**src/rtl/div_share_ctrl.sv**
```systemverilog
// Round-robin controller sharing one sequential 16-bit divider among NUM_REQ requesters.
// Divide-by-zero is answered locally; other requests are issued to the divider and returned tagged.
module div_share_ctrl #(
    parameter  int unsigned NUM_REQ = 4,
    parameter  int unsigned ID_W    = 2,
    localparam int unsigned DATA_W  = 16
) (
    input  logic                        clk,
    input  logic                        rst,
    input  logic [NUM_REQ-1:0]          req_valid,
    output logic [NUM_REQ-1:0]          req_ready,
    input  logic [DATA_W*NUM_REQ-1:0]   req_dividend,
    input  logic [DATA_W*NUM_REQ-1:0]   req_divisor,
    output logic                        rsp_valid,
    input  logic                        rsp_ready,
    output logic [ID_W-1:0]             rsp_id,
    output logic [DATA_W-1:0]           rsp_quotient,
    output logic [DATA_W-1:0]           rsp_remainder,
    output logic                        rsp_dbz,
    output logic                        div_start,
    output logic [DATA_W-1:0]           div_dividend,
    output logic [DATA_W-1:0]           div_divisor,
    input  logic [DATA_W-1:0]           div_quotient,
    input  logic [DATA_W-1:0]           div_remainder,
    input  logic                        div_valid,
    output logic                        busy,
    output logic [DATA_W-1:0]           op_count
);

    typedef enum logic [1:0] {
        IDLE  = 2'd0,
        ISSUE = 2'd1,
        WAIT  = 2'd2,
        RESP  = 2'd3
    } state_t;

    state_t              state;
    state_t              state_nxt;
    logic [ID_W-1:0]     rr_ptr;
    logic [ID_W-1:0]     rr_ptr_nxt;
    logic [ID_W-1:0]     grant_id;
    logic [ID_W-1:0]     scan_idx;
    logic [ID_W:0]       scan_sum;
    logic                grant_found;
    logic                accept;
    logic [DATA_W-1:0]   sel_dividend;
    logic [DATA_W-1:0]   sel_divisor;
    logic [DATA_W-1:0]   dividend_arr [NUM_REQ];
    logic [DATA_W-1:0]   divisor_arr  [NUM_REQ];

    for (genvar i = 0; i < NUM_REQ; i++) begin : g_unpack
        assign dividend_arr[i] = req_dividend[i*DATA_W +: DATA_W];
        assign divisor_arr[i]  = req_divisor[i*DATA_W +: DATA_W];
    end

    // First valid requester at or after rr_ptr, wrapping modulo NUM_REQ
    always_comb begin
        grant_found = 1'b0;
        grant_id    = '0;
        scan_sum    = '0;
        scan_idx    = '0;
        for (int unsigned k = 0; k < NUM_REQ; k++) begin
            scan_sum = {1'b0, rr_ptr} + (ID_W+1)'(k);
            if (scan_sum >= (ID_W+1)'(NUM_REQ)) begin
                scan_sum = scan_sum - (ID_W+1)'(NUM_REQ);
            end
            scan_idx = scan_sum[ID_W-1:0];
            if (!grant_found && req_valid[scan_idx]) begin
                grant_found = 1'b1;
                grant_id    = scan_idx;
            end
        end
    end

    assign sel_dividend = dividend_arr[grant_id];
    assign sel_divisor  = divisor_arr[grant_id];
    assign accept       = (state == IDLE) && grant_found;
    assign rr_ptr_nxt   = (grant_id == ID_W'(NUM_REQ - 1)) ? '0 : grant_id + ID_W'(1);

    always_ff @(posedge clk or negedge rst) begin
        if (!rst) begin
            state <= IDLE;
        end else begin
            state <= state_nxt;
        end
    end

    always_comb begin
        state_nxt = state;
        case (state)
            IDLE:    if (accept) state_nxt = (sel_divisor == '0) ? RESP : ISSUE;
            ISSUE:   state_nxt = WAIT;
            WAIT:    if (div_valid) state_nxt = RESP;
            RESP:    if (rsp_ready) state_nxt = IDLE;
            default: state_nxt = IDLE;
        endcase
    end

    // Grant is withheld while reset is asserted so req_ready reads zero during reset
    always_comb begin
        req_ready = '0;
        div_start = 1'b0;
        rsp_valid = 1'b0;
        busy      = 1'b1;
        case (state)
            IDLE: begin
                busy = 1'b0;
                if (grant_found && rst) begin
                    req_ready = NUM_REQ'(1) << grant_id;
                end
            end
            ISSUE:   div_start = 1'b1;
            RESP:    rsp_valid = 1'b1;
            default: ;
        endcase
    end

    // Operand latch, response capture, arbitration pointer and completion count
    always_ff @(posedge clk or negedge rst) begin
        if (!rst) begin
            rr_ptr        <= '0;
            rsp_id        <= '0;
            rsp_quotient  <= '0;
            rsp_remainder <= '0;
            rsp_dbz       <= 1'b0;
            div_dividend  <= '0;
            div_divisor   <= '0;
            op_count      <= '0;
        end else begin
            case (state)
                IDLE: begin
                    if (accept) begin
                        div_dividend <= sel_dividend;
                        div_divisor  <= sel_divisor;
                        rsp_id       <= grant_id;
                        rr_ptr       <= rr_ptr_nxt;
                        if (sel_divisor == '0) begin
                            rsp_quotient  <= '1;
                            rsp_remainder <= sel_dividend;
                            rsp_dbz       <= 1'b1;
                        end
                    end
                end
                WAIT: begin
                    if (div_valid) begin
                        rsp_quotient  <= div_quotient;
                        rsp_remainder <= div_remainder;
                        rsp_dbz       <= 1'b0;
                    end
                end
                RESP: begin
                    if (rsp_ready) begin
                        op_count <= op_count + DATA_W'(1);
                    end
                end
                default: ;
            endcase
        end
    end

endmodule
```
**config.mk**
```make
export PLATFORM = asap7
export DESIGN_NAME = div_share_ctrl
export DESIGN_NICKNAME = d
export VERILOG_FILES = /design/src/rtl/div_share_ctrl.sv
export SDC_FILE = /design/constraint.sdc
export NUM_CORES = 1
export LEC_CHECK = 0
export CORE_ASPECT_RATIO = 1.1
export CORE_MARGIN = 1.2
export CORE_UTILIZATION = 55
export CORNER = TC
export CTS_CLUSTER_DIAMETER = 30
export DETAILED_ROUTE_END_ITERATION = 10
export DONT_BUFFER_PORTS = 1
export HOLD_SLACK_MARGIN = 6.0
export PLACE_DENSITY = 0.72
export REMOVE_ABC_BUFFERS = 1
export SLEW_MARGIN = 10
export SYNTH_ARGS = -nofsm -noshare
export SYNTH_HDL_FRONTEND = slang
export SYNTH_SLANG_ARGS = --single-unit
```
**constraint.sdc**
```tcl
# times in ps, capacitances in fF
create_clock -name clk -period 1120 [get_ports clk]
set_input_delay 0 -clock clk [delete_from_list [all_inputs] [get_ports clk]]
set_output_delay 0 -clock clk [all_outputs]
set_load 0.5 [all_outputs]
```
==> results.md, run 1 <==
- H-Tree Depth: 3
- Slew margin rel.: 6.62%
- WP data required: roughly 1200 ps
- Adder-cell share of the synthesized area: 0%
- Row count: 51
- Die height: about 17 µm
- Fin Setup TNS: 0 ps
- TritonCTS Buffers: 9
- DRT iter0 DRCs: between 150 and 200
- Synth area leader: DFFASRHQNx1
- Yosys reg bits: 87
- Worst-Margin Slew: between 200 and 300 ps
- Full die area: approximately 250 µm²
- I/O Pins: 258
- Crit. End Element: flip-flop
- DR pass1 iterations: 4
- RePlAce Congestion: 0.554
- Async S/R FF share, synth: 100%
- CP Max Fanout: 32
- Synthesized area: ~100 µm²
- ANT cells: 0
- Peak VDD IR: 0.00199 V
- Synth top area cells: DFFASRHQNx1, OA31x2, OA211x2, INVx1, OAI21x1
- Largest net degree at the start of global routing: 88
- DRC Markers: 0
- Max-cap viol count: 0
- CP max-delay cell: AND4x1
- XOR/XNOR Fraction of Synth Area: 1.95%
- Post-Route WL: around 2800 µm
- Post-synthesis simple-gate area fraction: 20.8%
- Status: finished clean
- Area share of the largest cell type after synthesis: 33.1%
- Synth warn: 1
- Vias: 8883
- Setup repair after global routing missed its margin: no
- Max Slew Vio Count: 0
- Post-synthesis cell count: 768
- First-pass GRT wire length: 3970 µm
- Yosys cell types: 32
- CP max stage delay: 131 ps
- Main combinational cell family by area after synthesis: compound AO/OA/AOI/OAI gates
- Crit path cell chain: INVx1 -> AND4x1 -> OA31x2 -> BUFx2 -> OAI21x1 -> AND4x1 -> AND5x2 -> NAND2x2 -> AOI211x1 -> BUFx2
- Worst-Skew Late Latency: between 60 and 70 ps
- Final worst-path cycle share: between 50 and 60%
- Endpoints failing hold: 0
- Post-synthesis compound-gate area fraction: between 30% and 40%
- Nets: roughly 1300
- Drt wl/cell: 2.27 µm
- HP Class: input pin to flip-flop
- Sink Count: 87
- Syn Area/Cell: 0.130 µm²
- Most frequent cells after synthesis: INVx1, DFFASRHQNx1, OA211x2, NAND2x1, BUFx2
- Initial Utilization: 56.7%
- Grt total ovfl: 0
- Worst EP arrival: 701 ps
- Min cycle time layout: 639 ps
- Setup violations, final: 0
- Finished Cell Area: 127 µm²
- CTS tree: done
- Seq/Total Area, Yosys: 33.1%
- Share of cells above drive strength 1: roughly 45%
- Die width: 15.2 µm
- Total core area: 175 µm²
- Count leader, synth: INVx1
- Port buffer count: 0
- GRT Util Overall: 12.3%
- Fmax: ~1.6 GHz
- Final setup skew: 4.26 ps
- DP HPWL: between 1500 and 2000 µm
- Post-route ant nets: 0
- Static Leak: 87.8 nW
- Dpl cell area: around 100 µm²
- Clock buffer depth: 2
- Clk slew on worst S/H paths: 27 ps
- Layout area overhead: 27.2%
- Power per cell area: between 5000 and 6000 nW/µm²
- CP Launch Type: flip-flop
- Synth Flop Type: DFFASRHQNx1
- Vias in the first global route: 7937
- Drt via density: 7.26
- Clock root buffer: BUFx4
- Worst setup path category: flip-flop to flip-flop
==> cells by family after synthesis <==
group / count (synthesis)
AOI/OAI and AO/OA: 243
and+or+nand+nor: 224
buffers and inverters: 201
DFF: 87
xor gates and xnor gates: 12
other: 1
==> timing repair <==
| action | CTS | global route |
|---|---|---|
| hold buffers | 185 | 125 |
| endpoints found under the setup margin | 0 | 0 |
| hold endpoints to repair | 158 | 51 |
| setup buffers | 0 | 0 |
==> registers in the layout, indices dropped and copies added, names as in the netlist <==
register / cells
op_count: 16
div_dividend: 16
rr_ptr: 2
rsp_quotient: 16
div_divisor: 16
state: 2
rsp_id: 2
rsp_remainder: 16
rsp_dbz: 1
==> through the flow <==
stage	cells	worst slack, ps	util, %	total power, W	hold WS (ps)
after floorplan	792	420	-	0.000491	-21.2
after global placement	898	536	58.1	0.000517	-19.5
after detailed placement	898	526	58.1	0.000523	-19.2
after CTS	1098	503	67.0	0.000652	-26.4
after global routing	1223	473	72.2	0.000719	6.70
final	1223	482	72.2	0.000693	7.91
==> worst max-delay path: cells and delay by family, from the launching register on <==
family	cells	cell delay [ps]
flip-flops	1	82
AND/OR/NAND/NOR	4	315
AO/OA/AOI/OAI	3	121
buffers and inverters	3	80
==> final timing paths <==
path,slack [ps],depth (start not counted),to,startpoint
min in group asynchronous,26,6,div_divisor[12],rst
worst min register to register,59,1,rsp_id[0],rsp_id[0]
worst min-delay path,8,6,div_dividend[5],req_dividend[53]
max in group asynchronous,1040,6,rsp_quotient[0],rst
worst max-delay path,482,10,rsp_remainder[13],rr_ptr[1]
worst max register to register,482,10,rsp_remainder[13],rr_ptr[1]
==> routing by layer <==
metal	up-vias	track usage, %	routed length [µm]
M3	825	25.0	1390
M2	4654	24.1	790
M7	-	0	0
M6	0	0	0
M5	0	5.24	201
M4	178	6.04	397
M1	3226	-	-
==> placed cells by master, fill, tap and decap left out, drive strengths merged <==
| cell | n |
|---|---|
| DFFASRHQN | 87 |
| AOI21 | 20 |
| XNOR2 | 12 |
| OR3 | 22 |
| OA21 | 21 |
| AND2 | 43 |
| AO21 | 23 |
| OAI22 | 16 |
| AOI211 | 16 |
| CKINVDC | 1 |
| AO221 | 2 |
| NAND2 | 57 |
| AND4 | 31 |
| OR2 | 1 |
| OA211 | 58 |
| NOR2 | 31 |
| AND3 | 32 |
| AND5 | 2 |
| AOI221 | 1 |
| INV | 141 |
| OR5 | 2 |
| OR4 | 3 |
| OAI21 | 46 |
| TIEHI | 87 |
| BUF | 326 |
| OA31 | 40 |
==> power breakdown <==
| part | total, W | internal, W | switching (W) |
|---|---|---|---|
| Clock | 0.0000597 | 0.0000271 | 0.0000326 |
| Combinational | 0.000449 | 0.000226 | 0.000223 |
| Sequential | 0.000184 | 0.000153 | 0.0000314 |
| Total | 0.000693 | 0.000406 | 0.000287 |
==> final cells by class <==
| cell class | instances | area [µm²] |
|---|---|---|
| multi-input cells | 479 | 55.7 |
| clock buffers | 12 | 1.53 |
| clock inverters | 3 | 0.467 |
| well taps | 102 | 2.97 |
| flip-flops and latches | 87 | 33.0 |
| inverters | 139 | 6.08 |
| tie cells | 87 | 3.81 |
| fillers | 807 | 48.8 |
| repair buffers | 314 | 23.2 |
Note: power is estimated with default switching activity, not from simulation.
==> run 2, diff against run 1 <==
- clock period: 1120 -> 620 ps (I/O delays scaled with it)
==> run 2 against run 1 <==
Critical path depth unchanged; global-route usage decreased by 0.063 points; sequential power up 76%; non-clock buffer count increased by 5.
==> results.md, run 2 (synthesized netlist as in run 1, its figures left out) <==
- RePlAce Congestion: 0.563 (+1.7%)
- Initial Utilization: 56.7% (unchanged)
- WP data required: 682 ps (-501 ps)
- Clock root buffer: BUFx4
- CP Launch Type: flip-flop
- Full die area: 251 µm² (unchanged)
- Clock buffer depth: 2 (unchanged)
- Buf/Inv on CP: 2 (-1)
- Fill cells: 825 (+2.2%)
- Commonest non-fill, non-tap cell in the layout: BUFx2
- Drt via density: 7.23 (-0.52%)
- DRT iter0 DRCs: 242 (+32%)
- Setup ws final: 54.6 ps (-427 ps)
- Crit. End Element: flip-flop
- GRT Util Overall: 12.2% (-0.063 points)
- Max Slew Vio Count: 0 (unchanged)
- Worst-Margin Slew: 190 ps (-109 ps)
- ANT cells: 0 (unchanged)
- Commonest non-fill, non-tap cells in the layout: BUFx2, INVx1, DFFASRHQNx1, TIEHIx1, OA211x2
- Vias: 8873 (-0.11%)
- DP HPWL: 1750 µm (+0.95%)
- Min cycle time layout: 565 ps (-73.1 ps)
- Die width: 15.2 µm (unchanged)
- Fmax: 1.77 GHz (+13%)
- Final setup skew: 4.48 ps (+0.223 ps)
- Reg2reg end: rsp_remainder[9]
- Slew margin rel.: 40.6% (+34 points)
- Crit path cell chain: AND3x1 -> AO221x1 -> BUFx3 -> OR3x2 -> OR3x1 -> AND4x1 -> AND5x2 -> NAND2x2 -> AOI211x1 -> BUFx2
- Crit-path leading delay family: simple AND/OR/NAND/NOR gates
- CTS tree: done
- CP max-delay cell: NAND2x2
- Vias in the first global route: 7869 (-0.86%)
- Nets: 1290 (+0.39%)
- Setup repair after global routing missed its margin: no
- Post-route ant nets: 0 (unchanged)
- Post-placement worst setup slack: 78.8 ps (-447 ps)
- Min Hold Slack: 6.45 ps (-1.46 ps)
- Clk slew on worst S/H paths: 28 ps (about the same)
- Static Leak: 88.7 nW (+1.0%)
- Worst-Skew Late Latency: 66 ps (about the same)
- H-Tree Depth: 3 (unchanged)
- First-pass GRT wire length: 3930 µm (-1.1%)
- Hold-fix buffers, CTS: 186 (+0.54%)
- Post-CTS setup buffers: 0 (unchanged)
- Max-cap viol count: 0 (unchanged)
- Port buffer count: 0 (unchanged)
- I/O Pins: 258 (unchanged)
- R2R Setup Slk: 55 ps (-427 ps)
- Sink Count: 87 (unchanged)
- DRC Markers: 0 (unchanged)
- CP Max Fanout: 32 (unchanged)
- Status: finished clean
- Peak VDD IR: 0.00311 V (+57%)
- Finished Core Util: 72.4% (+0.17 points)
- Grt total ovfl: 0 (unchanged)
- Worst r2r src: rr_ptr[1]
- Total core area: 175 µm² (unchanged)
- Largest net degree at the start of global routing: 88 (unchanged)
- Post-Route WL: 2810 µm (+0.90%)
- CP max stage delay: 98 ps (-33 ps)
- Die height: 16.5 µm (unchanged)
- TritonCTS Buffers: 9 (unchanged)
- DR pass1 iterations: 4 (unchanged)
- Power per cell area: 9870 nW/µm² (+80%)
- HP Class: input pin to asynchronous set/reset pin
- Worst EP arrival: 628 ps (-74 ps)
- Worst setup path category: flip-flop to flip-flop
- Setup violations, final: 0 (unchanged)
- Layout area overhead: 27.5%
- Share of cells above drive strength 1: 45.7% (+0.24 points)
- Cells on worst reg2reg path: 10 (unchanged)
- Final worst-path cycle share: 91.2% (+34 points)
- Row count: 51 (unchanged)
- Endpoints failing hold: 0 (unchanged)
- Drt wl/cell: 2.29 µm (+0.49%)
-- run 2: worst min-delay path: stages --
cell and delay (ps):
BUFx2 14, BUFx2 16, BUFx2 16, BUFx8 20, BUFx8 45
-- run 2: stage by stage --
stage               TNS, ps  total power, W  cell area [µm²]  cells
floorplan             -2604        0.000887             98.5    792
global placement          0        0.000935              103    907
detailed placement        0        0.000946              103    907
CTS                       0         0.00118              118   1108
global route              0         0.00130              127   1228
finish                    0         0.00125              127   1228
-- run 2: worst max-delay path by stage --
stage                       end  cells after the start      start  slack, ps
3_5_place_dp   rsp_remainder[9]                      9  rr_ptr[1]         79
5_1_grt        rsp_remainder[9]                     10  rr_ptr[1]         33
6_report       rsp_remainder[9]                     10  rr_ptr[1]         55
2_1_floorplan  rsp_remainder[0]                      8  rr_ptr[1]        -80
3_3_place_gp   rsp_remainder[3]                      9  rr_ptr[1]         89
4_1_cts        rsp_remainder[9]                     10  rr_ptr[1]         55
-- run 2: layout make-up --
| cell class | count | area [µm²] | area share [%] |
|---|---|---|---|
| Clock buffer | 12 | 1.53 | 1.21 |
| Clock inverter | 3 | 0.277 | 0.218 |
| Inverter | 139 | 6.08 | 4.79 |
| Multi-Input combinational cell | 479 | 55.7 | 43.9 |
| Sequential cell | 87 | 33.0 | 26.0 |
| Tap cell | 102 | 2.97 | 2.34 |
| Tie cell | 87 | 3.81 | 3.00 |
| Timing Repair Buffer | 319 | 23.6 | 18.6 |
-- run 2: report_power, final --
part	internal, W	switching, W	total, W	leakage, nW
registers	0.000276	0.0000480	0.000324	15.6
clock network	0.0000490	0.0000597	0.000109	2.33
logic	0.000406	0.000414	0.000820	70.8
-- run 2: layer usage --
metal	GRT usage, %	wire length, µm	up-vias
M7	0	0	-
M6	0	0	0
M2	24.0	781	4641
M5	4.74	198	0
M3	25.8	1430	822
M4	5.32	401	174
M1	-	-	3236
==> run 3, diff against run 2 <==
- GPL_TIMING_DRIVEN: not set -> 0
==> run 3 against run 2 <==
Maximum frequency decreased by 6.8%; global-route usage decreased by 0.24 points; clock skew grew 0.69 ps; utilization increased by 0.37 points; clock power shrank 7%; largest power group unchanged; worst hold slack improved by 1.4 ps; largest cell class unchanged; final cell count shrank 0.73%; critical endpoint is now rsp_quotient[14]; highest routed layer is now M6; critical path depth fell by 3.
==> results.md, run 3 (synthesized netlist as in run 1, its figures left out) <==
- Vias: 8851 (-0.25%)
- Commonest non-fill, non-tap cells in the layout: BUFx2, INVx1, DFFASRHQNx1, TIEHIx1, OA211x2
- Grt total ovfl: 0 (unchanged)
- HP Class: input pin to flip-flop
- H-Tree Depth: 3 (unchanged)
- Worst Hold End: rr_ptr[0]
- Nets: 1281 (-0.70%)
- Crit. End Element: flip-flop
- DRT iter0 DRCs: 192 (-21%)
- Initial Utilization: 56.7% (unchanged)
- First-pass GRT wire length: 3880 µm (-1.4%)
- WP data required: 664 ps (-18 ps)
- Power per cell area: 9860 nW/µm² (about the same)
- Endpoints failing hold: 0 (unchanged)
- DP HPWL: 1730 µm (-0.84%)
- DRC Markers: 0 (unchanged)
- Final worst-path cycle share: 97.9% (+6.7 points)
- Worst-Skew Late Latency: 66 ps (about the same)
- Fill cells: 789 (-4.4%)
- CP Max Fanout: 49 (+53%)
- Post-CTS setup buffers: 0 (unchanged)
- Drt wl/cell: 2.26 µm (-0.95%)
- Drt via density: 7.26 (+0.49%)
- Row count: 51 (unchanged)
- CTS tree: done
- Length of routed M4 wiring: 380 µm (-5.2%)
- Min cycle time layout: 607 ps (+41.5 ps)
- Die height: 16.5 µm (unchanged)
- Slew margin rel.: 14.3% (-26 points)
- GRT Util Overall: 12.0% (-0.24 points)
- Max-cap viol count: 0 (unchanged)
- Port buffer count: 0 (unchanged)
- Full die area: 251 µm² (unchanged)
- Worst-Margin Slew: 274 ps (+84.0 ps)
- Sink Count: 87 (unchanged)
- Finished Cell Area: 128 µm² (+0.50%)
- Share of cells above drive strength 1: 45.5% (-0.26 points)
- Post-Route WL: 2760 µm (-1.7%)
- Worst EP arrival: 651 ps (+23 ps)
- Peak VDD IR: 0.00238 V (-24%)
- Post-placement worst setup slack: 7.34 ps (-71.4 ps)
- DR pass1 iterations: 5 (+1)
- Clk slew on worst S/H paths: 26 ps (-2 ps)
- I/O Pins: 258 (unchanged)
- Worst r2r src: state[1]
- TritonCTS Buffers: 9 (unchanged)
- Finished Core Util: 72.7% (+0.37 points)
- Sequential cell area: 33.0 µm² (unchanged)
- Vias in the first global route: 8054 (+2.4%)
- ANT cells: 0 (unchanged)
- CP Launch Type: flip-flop
- Layout area overhead: 28.2%
- Post-route ant nets: 0 (unchanged)
- Largest net degree at the start of global routing: 88 (unchanged)
- Dpl cell area: 104 µm² (+1.2%)
- Total core area: 175 µm² (unchanged)
- Die width: 15.2 µm (unchanged)
- Layout Cells excl Fill: 1219 (-0.73%)
- Worst setup path category: flip-flop to flip-flop
- Clock buffer depth: 2 (unchanged)
- Max Slew Vio Count: 0 (unchanged)
- CP Launch Point: state[1]
- Final setup skew: 5.17 ps (+0.686 ps)
- Min Hold Slack: 7.85 ps (+1.40 ps)
- Reg2reg end: rsp_quotient[14]
- Clock root buffer: BUFx4
- Setup violations, final: 0 (unchanged)
- Hold path cells: 5
- R2R Setup Slk: 13 ps (-41 ps)
- Setup ws final: 13.1 ps (-41.5 ps)
- Commonest non-fill, non-tap cell in the layout: BUFx2
- Cells on worst reg2reg path: 7 (-3)
- M2 wire length: 780 µm (-0.13%)
- WL M3: 1430 µm (+0.35%)
- RePlAce Congestion: 0.560 (-0.55%)
- Static Leak: 90.4 nW (+2.0%)
- Placed insts: 906 (-0.11%)
- Multi-input gate area: 55.7 µm² (about the same)
- Status: finished clean
- Fmax: 1.65 GHz (-6.8%)
- Hold Crit Start: req_valid[3]
## run 3: changes by cell type in the layout (fill, tap and decap cells not counted), sizes merged
cell | before | now
BUF | 331 | 321
INV | 142 | 143
## run 3: critical path, cell delays in order, from the launching register on
cell and delay, ps:
DFFASRHQNx1 175, INVx1 52, AND2x2 108, NAND2x1 148
OAI22x1 32, BUFx2 28, BUFx2 19, AOI21x1 12
## run 3: worst max path at each step
| stage | cells past startpoint | endpoint | slack, ps |
|---|---|---|---|
| 3_3_place_gp | 8 | rsp_quotient[4] | -153 |
| 6_report | 7 | rsp_quotient[14] | 13 |
| 3_5_place_dp | 8 | rsp_remainder[14] | 7 |
| 5_1_grt | 7 | rsp_quotient[11] | -11 |
| 2_1_floorplan | 8 | rsp_remainder[0] | -80 |
| 4_1_cts | 8 | rsp_remainder[14] | 5 |
## run 3: per-stage QoR
step | TNS [ps] | total power [W]
floorplan | -2604 | 0.000887
global placement | -5875 | 0.000962
detailed placement | 0 | 0.000970
CTS | 0 | 0.00118
global route | -70.4 | 0.00131
finish | 0 | 0.00126
## run 3: per-layer routing
layer | track usage (%) | vias to the layer above | share of wire [%]
M4 | 5.06 | 171 | 14
M1 | - | 3218 | -
M7 | 0 | - | 0
M3 | 25.8 | 804 | 52
M5 | 4.96 | 4 | 6.1
M6 | 0 | 0 | 0.036
M2 | 22.7 | 4654 | 28
## run 3: area by class of cell
cell class                      instances  area share, %
Multi-Input combinational cell        479           43.7
Sequential cell                        87           25.8
Timing Repair Buffer                  310           19.1
Inverter                              139           4.76
Tie cell                               87           2.98
Tap cell                              102           2.33
Clock buffer                           11           1.04
Clock inverter                          4          0.263
## run 3: timing repair
action / CTS / global route
endpoints found under the setup margin: 0 / 32
endpoints found under the hold margin: 161 / 37
hold buffers: 188 / 108
## run 3: power breakdown
group          internal (W)  leakage (nW)  switching [W]
Sequential         0.000276          15.6      0.0000554
Combinational      0.000420          72.8       0.000407
Clock             0.0000428          2.07      0.0000578
